File: src/rtl/serial_pkg.sv
// Shared state encoding and elaboration helpers for the serial deserializer.
package serial_pkg;

  typedef enum logic [1:0] {
    ST_IDLE  = 2'd0,
    ST_SHIFT = 2'd1
  } state_e;

  function automatic int clog2(input int value);
    int result;
    result = 0;
    while ((1 << result) < value) begin
      result = result + 1;
    end
    return result;
  endfunction

endpackage

File: src/rtl/deser_shift_reg.sv
// WIDTH-bit serial-in shift register; shifted_o is the next-state value
// including the bit presented this cycle, so a completed word is usable immediately.
module deser_shift_reg #(
  parameter int WIDTH     = 8,
  parameter bit MSB_FIRST = 1'b0
) (
  input  logic             clock,
  input  logic             reset,
  input  logic             clear_i,
  input  logic             enable_i,
  input  logic             serial_i,
  output logic [WIDTH-1:0] shifted_o
);

  logic [WIDTH-1:0] data_q;
  logic [WIDTH-1:0] data_d;

  generate
    if (MSB_FIRST) begin : g_msb_first
      assign shifted_o = {data_q[WIDTH-2:0], serial_i};
    end else begin : g_lsb_first
      assign shifted_o = {serial_i, data_q[WIDTH-1:1]};
    end
  endgenerate

  always_comb begin
    data_d = data_q;
    if (clear_i) begin
      data_d = '0;
    end else if (enable_i) begin
      data_d = shifted_o;
    end
  end

  always_ff @(posedge clock) begin
    if (!reset) begin
      data_q <= '0;
    end else begin
      data_q <= data_d;
    end
  end

endmodule

File: src/rtl/serial_deserializer.sv
// Serial-in, parallel-out receiver with a double-buffered holding register
// and valid/ready output handshake; sticky overrun when a finished word is dropped.
module serial_deserializer
  import serial_pkg::*;
#(
  parameter int  WIDTH     = 8,
  parameter bit  MSB_FIRST = 1'b0,
  localparam int CNT_W     = clog2(WIDTH)
) (
  input  logic             clock,
  input  logic             reset,
  input  logic             start,
  input  logic             serial_in,
  input  logic             serial_en,
  input  logic             data_ready,
  input  logic             clear_overrun,
  output logic [WIDTH-1:0] data_out,
  output logic             data_valid,
  output logic             busy,
  output logic [CNT_W-1:0] bit_count,
  output logic             overrun
);

  localparam logic [CNT_W-1:0] LAST_BIT = CNT_W'(WIDTH - 1);

  state_e           state_q, state_d;
  logic [CNT_W-1:0] cnt_q, cnt_d;
  logic [WIDTH-1:0] hold_q, hold_d;
  logic             valid_q, valid_d;
  logic             overrun_q, overrun_d;

  logic             sr_clear;
  logic             sr_enable;
  logic [WIDTH-1:0] sr_word;
  logic             frame_done;
  logic             accept;
  logic             overrun_set;

  deser_shift_reg #(
    .WIDTH    (WIDTH),
    .MSB_FIRST(MSB_FIRST)
  ) u_shift (
    .clock    (clock),
    .reset    (reset),
    .clear_i  (sr_clear),
    .enable_i (sr_enable),
    .serial_i (serial_in),
    .shifted_o(sr_word)
  );

  // Frame FSM and bit counter; start always wins over a coincident strobe.
  always_comb begin
    state_d    = state_q;
    cnt_d      = cnt_q;
    sr_clear   = 1'b0;
    sr_enable  = 1'b0;
    frame_done = 1'b0;
    case (state_q)
      ST_IDLE: begin
        cnt_d = '0;
        if (start) begin
          state_d  = ST_SHIFT;
          sr_clear = 1'b1;
        end
      end
      ST_SHIFT: begin
        if (start) begin
          cnt_d    = '0;
          sr_clear = 1'b1;
        end else if (serial_en) begin
          sr_enable = 1'b1;
          if (cnt_q == LAST_BIT) begin
            frame_done = 1'b1;
            cnt_d      = '0;
            state_d    = ST_IDLE;
          end else begin
            cnt_d = cnt_q + CNT_W'(1);
          end
        end
      end
      default: begin
        state_d = ST_IDLE;
        cnt_d   = '0;
      end
    endcase
  end

  // Holding register: a finished word lands only if the slot is free or being
  // drained this same cycle; otherwise it is dropped and flagged.
  always_comb begin
    accept      = valid_q & data_ready;
    hold_d      = hold_q;
    valid_d     = valid_q;
    overrun_set = 1'b0;
    if (frame_done) begin
      if (!valid_q || accept) begin
        hold_d  = sr_word;
        valid_d = 1'b1;
      end else begin
        overrun_set = 1'b1;
      end
    end else if (accept) begin
      valid_d = 1'b0;
    end

    overrun_d = overrun_q;
    if (overrun_set) begin
      overrun_d = 1'b1;
    end else if (clear_overrun) begin
      overrun_d = 1'b0;
    end
  end

  always_ff @(posedge clock) begin
    if (!reset) begin
      state_q   <= ST_IDLE;
      cnt_q     <= '0;
      hold_q    <= '0;
      valid_q   <= 1'b0;
      overrun_q <= 1'b0;
    end else begin
      state_q   <= state_d;
      cnt_q     <= cnt_d;
      hold_q    <= hold_d;
      valid_q   <= valid_d;
      overrun_q <= overrun_d;
    end
  end

  assign data_out   = hold_q;
  assign data_valid = valid_q;
  assign busy       = (state_q == ST_SHIFT);
  assign bit_count  = cnt_q;
  assign overrun    = overrun_q;

endmodule

File: config.mk
export PLATFORM = asap7
export DESIGN_NAME = serial_deserializer
export DESIGN_NICKNAME = d
export VERILOG_FILES = /design/src/rtl/serial_pkg.sv /design/src/rtl/deser_shift_reg.sv /design/src/rtl/serial_deserializer.sv
export SDC_FILE = /design/constraint.sdc
export NUM_CORES = 1
export LEC_CHECK = 0
export BUFFER_PORTS_ARGS = -buffer_cell BUFx2_ASAP7_75t_R
export CORE_ASPECT_RATIO = 0.9
export CORE_MARGIN = 2.5
export CORE_UTILIZATION = 46
export CORNER = WC
export CTS_CLUSTER_SIZE = 14
export DETAILED_ROUTE_END_ITERATION = 10
export PLACE_DENSITY_LB_ADDON = 0.05
export SLEW_MARGIN = 20
export SYNTH_ARGS = -nofsm -noshare
export SYNTH_HDL_FRONTEND = slang
export SYNTH_SLANG_ARGS = --single-unit
File: constraint.sdc
# times in ps, capacitances in fF
create_clock -name clock -period 370 [get_ports clock]
set_input_delay 55.5 -clock clock [delete_from_list [all_inputs] [get_ports clock]]
set_output_delay 55.5 -clock clock [all_outputs]
set_load 5 [all_outputs]
==> reports/summary.log, run 1 <==
qor: global_route.grt.total_usage 0.0263
qor: routing.m4RoutedLength 18 um
qor: floorplan.core 30.2 um^2
qor: floorplan.die_outline_area 113 um^2
qor: critical_path.crit_required 315 ps
qor: routing.vias_per_cell 5.34
qor: cells_and_area.finalInstanceArea 15.4 um^2
qor: power_and_ir_drop.p_leak 206 nW
qor: floorplan.num_rows 19
qor: min_path.min-delay-path-class in -> reg
qor: placed_design.dpl-instance-area 15.1 um^2
qor: timing.finalWorstSetupSlack 24.4 ps
qor: timing.hold-worst-slack 21.7 ps
qor: floorplan.io_pins 21
qor: synth.yosysUniqueCellTypes 16
qor: clock_network.worstSkewPairLatency 68 ps
qor: synth.synth-seq-cells 21
qor: routing.wl_m2 104 um
qor: clock_network.h-tree-depth 1
qor: routing.antenna_left 0
qor: clock_network.cts_num_sinks 21
qor: clock_network.clockBufferDepth 2
qor: synth.synth.cell_area 14.6 um^2
qor: cells_and_area.n_antenna_cell 0
qor: routing.detailedRoute.firstPassIterationCount 3
qor: job.max-cap-violations 0
qor: synth.yosysWarningCount 1
qor: global_route.grt_most_used_layer M2
qor: synth.synth_largest_area_cell DFFHQNx1_ASAP7_75t_R
qor: critical_path.reg2reg_capture_point data_out[1]
qor: synth.seq_area_frac_synth 0.420
qor: cells_and_area.design.final.nets 130
qor: synth.synth.area.top_cells DFFHQNx1_ASAP7_75t_R, OA211x2_ASAP7_75t_R, BUFx6f_ASAP7_75t_R
qor: routing.route.detailed.wl_per_inst 1.46 um
qor: placed_design.port_buffers 20
qor: global_route.vias_in_the_first_global_route 777
qor: timing.clock_skew 5.92 ps
qor: timing.unrepaired_setup_endpoints_after_global_routing no
qor: routing.detailedRoute.firstIterationViolations 29
qor: global_route.routing_usage_on_m3 0.0394
qor: critical_path.crit_end busy
qor: routing.m3WireLength 96 um
qor: synth.dominantRegCellSynth DFFHQNx1_ASAP7_75t_R
qor: synth.syn-instance-count 115
qor: placed_design.dpl_worst_slack 37.6 ps
qor: synth.post_synth_most_frequent_cells INVx1_ASAP7_75t_R, DFFHQNx1_ASAP7_75t_R, OA211x2_ASAP7_75t_R
qor: synth.synth_most_common_cell INVx1_ASAP7_75t_R
qor: floorplan.floorplan.initialDensity 0.483
qor: run_status.outcome finished clean
qor: critical_path.cp-startpoint state_q[0]
qor: timing.slew_viol_final 0
qor: critical_path.worst-setup-path-type reg -> out
qor: clock_network.clockRootBuffer BUFx2_ASAP7_75t_R
qor: cells_and_area.final_core_util 0.511
qor: routing.route.detailed.drc 0
qor: power_and_ir_drop.ir_worst_vdd 3560 uV
qor: global_route.grt_pass1_wl 386 um
qor: routing.finalWirelength 234 um
qor: floorplan.die_h 10.3 um
qor: cells_and_area.drive_above_1_share 0.410
qor: clock_network.cts_buf_count 3
qor: clock_network.worst_setup_hold_path_clk_slew 53 ps
qor: timing.worst_slew_margin_rel 0.761
qor: synth.synth.net_count 122
qor: critical_path.rr_worst_depth 5
qor: critical_path.cp_slowest_cell DFFHQNx1_ASAP7_75t_R
qor: routing.detailroute.via_count 855
qor: timing.final-hold-violation-count 0
qor: timing.min_period_over_period 0.934
qor: placed_design.routabilityCongestion 0.453
qor: placed_design.placed_cells 156
qor: critical_path.r2r-start bit_count[1]
qor: power_and_ir_drop.powerDensity 5490 mW/mm^2
qor: clock_network.post_cts_hold_buffer_count 0
qor: timing.worstMarginPinSlew 76.6 ps
qor: global_route.grt-ovfl-total 0
qor: critical_path.reg2reg_slack 27 ps
qor: synth.synth_top_area_frac 0.420
qor: synth.ys_async_sr_fraction 0
qor: cells_and_area.syn_to_final_growth 5.90%
qor: global_route.global_route.usage.m4 0.0154
qor: timing.max_clock_freq 2890 MHz
qor: timing.period_minus_ws_final 346 ps
qor: critical_path.critical_path_arrival 290 ps
qor: global_route.m2_usage_in_global_routing 0.0620
qor: critical_path.worstSetupStartpointType register
qor: global_route.largest_net_degree_at_the_start_of_global_routing 17
qor: clock_network.cts_tree built
qor: timing.setup_viol 0
qor: critical_path.timing.critical_path.to_type output pin
qor: placed_design.post-dp-hpwl 186 um
qor: floorplan.dieWidth 10.9 um
qor: cells_and_area.layout.cells.non_filler 160
qor: critical_path.worst-path-max-fanout 11
qor: critical_path.timing.critical_path.cells INVx2 -> BUFx2
qor: synth.syn-mean-instance-area 0.127 um^2
qor: critical_path.cp_slowest_stage_delay 114 ps
placed cells by master (no fill, tap or decap):
cell and n:
AND3x1_ASAP7_75t_R 3, BUFx2_ASAP7_75t_R 26, AND4x1_ASAP7_75t_R 2, INVx1_ASAP7_75t_R 22, OR3x1_ASAP7_75t_R 1, OA211x2_ASAP7_75t_R 15
BUFx6f_ASAP7_75t_R 1, NOR2x1_ASAP7_75t_R 4, XNOR2x2_ASAP7_75t_R 2, INVx2_ASAP7_75t_R 1, NAND2x1_ASAP7_75t_R 9, OR4x1_ASAP7_75t_R 2
AND2x2_ASAP7_75t_R 2, AO21x1_ASAP7_75t_R 8, DFFHQNx1_ASAP7_75t_R 21, OA21x2_ASAP7_75t_R 3
power breakdown:
part / switching, mW / total (mW) / internal, mW
Combinational: 0.00395 / 0.00728 / 0.00318
Clock: 0.0151 / 0.0237 / 0.00858
Sequential: 0.000442 / 0.0539 / 0.0534
registers in the layout, indices dropped and copies added, names as in the netlist:
signal,cells
bit_count,3
u_shift.data_q,7
overrun,1
data_out,8
data_valid,1
state_q,1
through the flow:
stage / total power [mW] / setup TNS [ps]
after floorplan: 0.0621 / -13.5
after global placement: 0.0634 / 0
after detailed placement: 0.0635 / 0
after CTS: 0.0858 / 0
after global routing: 0.0876 / 0
final: 0.0848 / 0
routing by layer:
layer | share of wire | vias up
M7 | 0 | -
M6 | 0 | 0
M2 | 0.44 | 434
M4 | 0.077 | 15
M1 | - | 368
M5 | 0.064 | 0
M3 | 0.41 | 38
area by class of cell:
cell class                      count  area, um^2
Multi-Input combinational cell     51        5.15
Inverter                           23        1.02
Clock buffer                        4       0.292
Sequential cell                    21        6.12
Tap cell                           38        1.11
Fill cell                         182        14.8
Timing Repair Buffer               23        1.75
repair_timing:
action / 4_1_cts / 5_1_grt
setup buffers: 0 / 0
hold endpoints to repair: 0 / 0
gates resized for setup: 1 / 0
setup endpoints to repair: 1 / 0
worst min-delay path by stage:
stage,cells after the start,end,start
finish,3,overrun,clear_overrun
global route,2,state_q[0],start
CTS,2,state_q[0],start
detailed placement,3,overrun,clear_overrun
global placement,2,state_q[0],start
floorplan,1,state_q[0],start
kinds of logic (layout without fill, tap and decap cells):
logic type	Yosys count	count (layout)	synth area share
flops	21	21	0.420
xor+xnor	2	2	0.0220
buf+inv	43	50	0.227
simple gates	23	23	0.142
compound gates	26	26	0.189
worst max-delay path, delay by kind of cell (launching register included):
family                 cells  cell delay, ps
buffers and inverters      2             107
DFF                        1             114
Note: power is estimated with default switching activity, not from simulation.
==> inputs of run 2 (changes only) <==
--- a/config.mk
+++ b/config.mk
@@ -7,7 +7,6 @@
 export LEC_CHECK = 0
 export BUFFER_PORTS_ARGS = -buffer_cell BUFx2_ASAP7_75t_R
 export CORE_ASPECT_RATIO = 0.9
-export CORE_MARGIN = 2.5
 export CORE_UTILIZATION = 46
 export CORNER = WC
 export CTS_CLUSTER_SIZE = 14
==> reports/summary.log, run 2 (synthesis gave the netlist of run 1 again) <==
qor: clock_network.cts_num_sinks 21
qor: critical_path.worst-path-max-fanout 16
qor: routing.route.detailed.drc 0
qor: cells_and_area.layout.area.seq 6.12 um^2
qor: run_status.outcome finished clean
qor: placed_design.routabilityCongestion 0.479
qor: min_path.min-delay-path-class in -> reg
qor: critical_path.cp_slowest_cell DFFHQNx1_ASAP7_75t_R
qor: cells_and_area.multi_input_comb_area 5.15 um^2
qor: min_path.hold_start start
qor: global_route.grt.total_usage 0.0490
qor: timing.worst_slew_margin_rel 0.762
qor: power_and_ir_drop.p_leak 206 nW
qor: critical_path.critPathMostFrequentCell OR4x1_ASAP7_75t_R
qor: cells_and_area.fillCellCount 186
qor: power_and_ir_drop.intPower 0.0651 mW
qor: timing.finalWorstSetupSlack 26.9 ps
qor: timing.slew_viol_final 0
qor: critical_path.rr_worst_depth 5
qor: job.max-cap-violations 0
qor: clock_network.clockRootBuffer BUFx2_ASAP7_75t_R
qor: floorplan.floorplan.initialDensity 0.483
qor: clock_network.worstSkewPairLatency 67 ps
qor: critical_path.timing.critical_path.to_type register
qor: floorplan.die_h 7.34 um
qor: cells_and_area.n_antenna_cell 0
qor: timing.period_minus_ws_final 343 ps
qor: clock_network.cts_buf_count 3
qor: floorplan.die_outline_area 58.2 um^2
qor: cells_and_area.flip_flop_count_of_the_largest_register_all_copies_and_words_added 8
qor: routing.detailedRoute.firstIterationViolations 23
qor: cells_and_area.drive_above_1_share 0.410
qor: clock_network.h-tree-depth 1
qor: clock_network.postCtsSetupBuffers 0
qor: timing.max_clock_freq 2910 MHz
qor: global_route.grt-ovfl-total 0
qor: critical_path.worstSetupStartpointType register
qor: power_and_ir_drop.design_power_total 0.0848 mW
qor: critical_path.worst-setup-path-type reg -> reg
qor: power_and_ir_drop.powerDensity 5490 mW/mm^2
qor: clock_network.clockBufferDepth 2
qor: floorplan.dieWidth 7.93 um
qor: global_route.grt_pass1_wl 356 um
qor: power_and_ir_drop.pwr-share-seq 0.635
qor: global_route.largest_net_degree_at_the_start_of_global_routing 17
qor: routing.finalWirelength 210 um
qor: routing.antenna_left 0
qor: routing.detailroute.via_count 865
qor: power_and_ir_drop.ir_worst_vdd 3670 uV
qor: power_and_ir_drop.netSwitchingPower 0.0195 mW
qor: timing.clock_skew 5.37 ps
qor: power_and_ir_drop.comb_power_share 0.086
qor: critical_path.critical_path_arrival 391 ps
qor: critical_path.cp_slowest_stage_delay 98 ps
qor: clock_network.worst_setup_hold_path_clk_slew 53 ps
qor: timing.final-hold-violation-count 0
qor: timing.setup_viol 0
qor: timing.unrepaired_setup_endpoints_after_global_routing no
qor: min_path.hold_end state_q[0]
qor: power_and_ir_drop.share_clk_of_total_power 0.279
qor: global_route.vias_in_the_first_global_route 831
qor: placed_design.dpl_worst_slack 35.0 ps
qor: cells_and_area.syn_to_final_growth 5.90%
qor: critical_path.crit_required 418 ps
qor: power_and_ir_drop.p_sw_frac 0.230
qor: floorplan.num_rows 19
qor: critical_path.reg2reg_slack 27 ps
qor: routing.route.detailed.wl_per_inst 1.31 um
qor: timing.final.setup.tns 0 ps
qor: clock_network.cts_tree built
qor: routing.detailedRoute.firstPassIterationCount 4
qor: cells_and_area.layout.cells.most_common_list BUFx2_ASAP7_75t_R, INVx1_ASAP7_75t_R, DFFHQNx1_ASAP7_75t_R
qor: placed_design.post-dp-hpwl 159 um
qor: cells_and_area.design.final.nets 130
qor: timing.worstMarginPinSlew 76.2 ps
qor: min_path.whs_path_depth 2
qor: floorplan.core 30.2 um^2
qor: critical_path.reg2reg_capture_point data_out[3]
qor: floorplan.io_pins 21
qor: cells_and_area.most_frequent_standard_cell_in_the_layout_excluding_fill_and_tap_cells BUFx2_ASAP7_75t_R
qor: timing.min_period_over_period 0.927
qor: critical_path.timing.critical_path.cells OR4x1 -> OR4x1 -> BUFx6f -> NAND2x1 -> OA211x2
qor: placed_design.port_buffers 20
qor: routing.vias_per_cell 5.41
qor: critical_path.r2r-start bit_count[1]
## run 2: cell counts in the layout (fill, tap and decap cells not counted)
No cell type changed its count.
## run 2: how the worst max path moves through the flow
stage	start	endpoint	slack (ps)	cells past startpoint
floorplan	bit_count[0]	data_out[1]	-7	7
global placement	bit_count[1]	data_out[3]	37	5
detailed placement	bit_count[1]	data_out[3]	35	5
CTS	state_q[0]	busy	24	2
global route	state_q[0]	busy	14	2
finish	bit_count[1]	data_out[3]	27	5
## run 2: layout make-up
class                      instances  share of cell area
sequential                        21               0.397
inverter                          23              0.0661
multi-input combinational         51               0.333
clock buffer                       4              0.0189
tap                               38              0.0718
timing repair buffer              23               0.113
## run 2: through the flow
step	instance area [um^2]	instances	utilization	hold slack [ps]
after floorplan	14.6	115	-	72.7
after global placement	15.1	156	0.501	104
after detailed placement	15.1	156	0.501	106
after CTS	15.4	160	0.511	21.6
after global routing	15.4	160	0.511	19.1
final	15.4	160	0.511	23.3
## run 2: power by group through the flow
| stage | Clock, mW | Sequential (mW) | Combinational, mW |
|---|---|---|---|
| 4_1_cts | 0.0240 | 0.0538 | 0.00739 |
| 5_1_grt | 0.0257 | 0.0539 | 0.00774 |
| 3_3_place_gp | 0 | 0.0561 | 0.00727 |
| 6_report | 0.0237 | 0.0538 | 0.00731 |
| 2_1_floorplan | 0 | 0.0561 | 0.00595 |
| 3_5_place_dp | 0 | 0.0561 | 0.00735 |
## run 2: critical path, delay by kind of cell, from the launching register on
family | cells | cell delay [ps]
simple gates | 3 | 142
compound gates | 1 | 41
flops | 1 | 98
buf+inv | 1 | 41
## run 2: timing repair
item	4_1_cts	5_1_grt
hold buffers	0	0
resized for setup	1	0
endpoints found under the setup margin	1	0
## run 2: per-layer routing
metal	vias to the layer above	global-route usage	wire length [um]
M1	368	-	-
M2	448	0.121	96
M3	35	0.0795	85
M4	14	0.0223	17
M5	0	0.0210	10
M6	0	0	0
M7	-	0	0
==> inputs of run 3 (changes only) <==
--- a/config.mk
+++ b/config.mk
@@ -6,8 +6,10 @@
 export NUM_CORES = 1
 export LEC_CHECK = 0
 export BUFFER_PORTS_ARGS = -buffer_cell BUFx2_ASAP7_75t_R
+export CELL_PAD_IN_SITES_DETAIL_PLACEMENT = 1
+export CELL_PAD_IN_SITES_GLOBAL_PLACEMENT = 1
 export CORE_ASPECT_RATIO = 0.9
-export CORE_UTILIZATION = 46
+export CORE_UTILIZATION = 38
 export CORNER = WC
 export CTS_CLUSTER_SIZE = 14
 export DETAILED_ROUTE_END_ITERATION = 10
==> reports/summary.log, run 3 (synthesis gave the netlist of run 1 again) <==
qor: run_status.outcome finished clean
qor: placed_design.dpl_worst_slack 35.0 ps
qor: global_route.grt_most_used_layer M2
qor: cells_and_area.design.final.nets 131
qor: routing.antenna_left 0
qor: timing.unrepaired_setup_endpoints_after_global_routing no
qor: global_route.grt-ovfl-total 0
qor: timing.period_minus_ws_final 341 ps
qor: critical_path.worst-path-max-fanout 16
qor: routing.detailedRoute.firstPassIterationCount 2
qor: min_path.hold_start clear_overrun
qor: power_and_ir_drop.comb_power_share 0.088
qor: routing.finalWirelength 231 um
qor: floorplan.core 36.7 um^2
qor: cells_and_area.drive_above_1_share 0.415
qor: global_route.m2_usage_in_global_routing 0.109
qor: critical_path.worstSetupStartpointType register
qor: power_and_ir_drop.pwr-share-seq 0.629
qor: global_route.grt.total_usage 0.0470
qor: power_and_ir_drop.powerDensity 5480 mW/mm^2
qor: timing.final-hold-violation-count 0
qor: timing.finalWorstSetupSlack 29.1 ps
qor: critical_path.worst-setup-path-type reg -> reg
qor: global_route.grt_pass1_wl 388 um
qor: placed_design.routabilityCongestion 0.472
qor: floorplan.floorplan.initialDensity 0.397
qor: timing.slew_viol_final 0
qor: timing.max_clock_freq 2930 MHz
qor: global_route.global_route.usage.m4 0.0232
qor: power_and_ir_drop.p_leak 207 nW
qor: power_and_ir_drop.p_sw_frac 0.235
qor: placed_design.dpl-instance-area 15.3 um^2
qor: job.max-cap-violations 0
qor: cells_and_area.most_frequent_standard_cell_in_the_layout_excluding_fill_and_tap_cells BUFx2_ASAP7_75t_R
qor: clock_network.clockRootBuffer BUFx2_ASAP7_75t_R
qor: floorplan.io_pins 21
qor: placed_design.port_buffers 20
qor: critical_path.critical_path_arrival 391 ps
qor: cells_and_area.multi_input_comb_area 5.15 um^2
qor: floorplan.dieWidth 8.53 um
qor: timing.worstMarginPinSlew 76.0 ps
qor: critical_path.rr_worst_depth 5
qor: clock_network.worstSkewPairLatency 68 ps
qor: critical_path.cp-startpoint bit_count[1]
qor: cells_and_area.syn_to_final_growth 7.20%
qor: clock_network.cts_num_sinks 21
qor: power_and_ir_drop.intPower 0.0653 mW
qor: cells_and_area.final_core_util 0.425
qor: cells_and_area.flip_flop_count_of_the_largest_register_all_copies_and_words_added 8
qor: placed_design.post-dp-hpwl 179 um
qor: critical_path.crit_required 420 ps
qor: floorplan.die_outline_area 67.2 um^2
qor: cells_and_area.layout.cells.most_common_list BUFx2_ASAP7_75t_R, INVx1_ASAP7_75t_R, DFFHQNx1_ASAP7_75t_R
qor: cells_and_area.layout.area.seq 6.12 um^2
qor: cells_and_area.finalInstanceArea 15.6 um^2
qor: cells_and_area.n_antenna_cell 0
qor: clock_network.postCtsSetupBuffers 0
qor: floorplan.num_rows 21
qor: clock_network.worst_setup_hold_path_clk_slew 53 ps
qor: critical_path.r2r-start bit_count[1]
qor: global_route.vias_in_the_first_global_route 912
qor: timing.min_period_over_period 0.921
qor: clock_network.cts_tree built
qor: min_path.whs_path_depth 3
qor: clock_network.clockBufferDepth 2
qor: floorplan.die_h 7.88 um
qor: clock_network.h-tree-depth 1
qor: power_and_ir_drop.netSwitchingPower 0.0202 mW
qor: power_and_ir_drop.share_clk_of_total_power 0.283
qor: timing.setup_viol 0
qor: routing.route.detailed.wl_per_inst 1.40 um
qor: min_path.min-delay-path-class in -> reg
qor: clock_network.cts_buf_count 3
qor: routing.detailedRoute.firstIterationViolations 30
qor: global_route.routing_usage_on_m3 0.0842
qor: cells_and_area.fillCellCount 249
qor: timing.worst_slew_margin_rel 0.763
qor: global_route.largest_net_degree_at_the_start_of_global_routing 17
qor: timing.clock_skew 4.72 ps
qor: critical_path.timing.critical_path.to_type register
qor: routing.detailroute.via_count 891
qor: routing.route.detailed.drc 0
qor: placed_design.placed_cells 161
qor: power_and_ir_drop.design_power_total 0.0856 mW
qor: routing.vias_per_cell 5.40
qor: power_and_ir_drop.ir_worst_vdd 1450 uV
qor: cells_and_area.layout.cells.non_filler 165
run 3: cell count changes in the layout (fill, tap and decap cells not counted):
cell,delta
BUFx2_ASAP7_75t_R,+1
run 3: timing repair:
action / 4_1_cts / 5_1_grt
gates resized for setup: 0 / 1
hold buffers: 0 / 0
setup endpoints to repair: 0 / 1
run 3: path summary, 6_finish.rpt:
path / slack, ps / to
worst min-delay path: 21 / overrun
worst max register to register: 29 / data_out[3]
worst max-delay path: 29 / data_out[3]
worst min register to register: 113 / overrun
run 3: power groups by stage:
stage	combinational, mW	clock (mW)	sequential, mW
4_1_cts	0.00762	0.0247	0.0539
3_3_place_gp	0.00753	0	0.0562
5_1_grt	0.00802	0.0264	0.0540
3_5_place_dp	0.00760	0	0.0562
6_report	0.00755	0.0242	0.0539
2_1_floorplan	0.00595	0	0.0561
run 3: worst max-delay path, stage by stage (launching register included):
cell and delay (ps):
DFFHQNx1_ASAP7_75t_R 97, OR4x1_ASAP7_75t_R 62, OR4x1_ASAP7_75t_R 60, BUFx6f_ASAP7_75t_R 41
NAND2x1_ASAP7_75t_R 20, OA211x2_ASAP7_75t_R 40
run 3: layout make-up:
cell class,count,area share
clock buffers,4,0.0187
inverters,23,0.0653
multi-input cells,51,0.329
flip-flops and latches,21,0.392
well taps,42,0.0784
repair buffers,24,0.117
run 3: metal layers:
| metal | vias up | routed length (um) | part of all wire |
|---|---|---|---|
| M3 | 35 | 101 | 0.44 |
| M6 | 0 | 0 | 0 |
| M7 | - | 0 | 0 |
| M4 | 12 | 19 | 0.082 |
| M5 | 0 | 6 | 0.026 |
| M1 | 370 | - | - |
| M2 | 474 | 104 | 0.45 |
run 3: per-stage QoR:
step	setup TNS (ps)	hold slack [ps]
after floorplan	-13.5	72.7
after global placement	0	105
after global routing	0	16.2
after CTS	0	19.7
after detailed placement	0	105
final	0	21.2
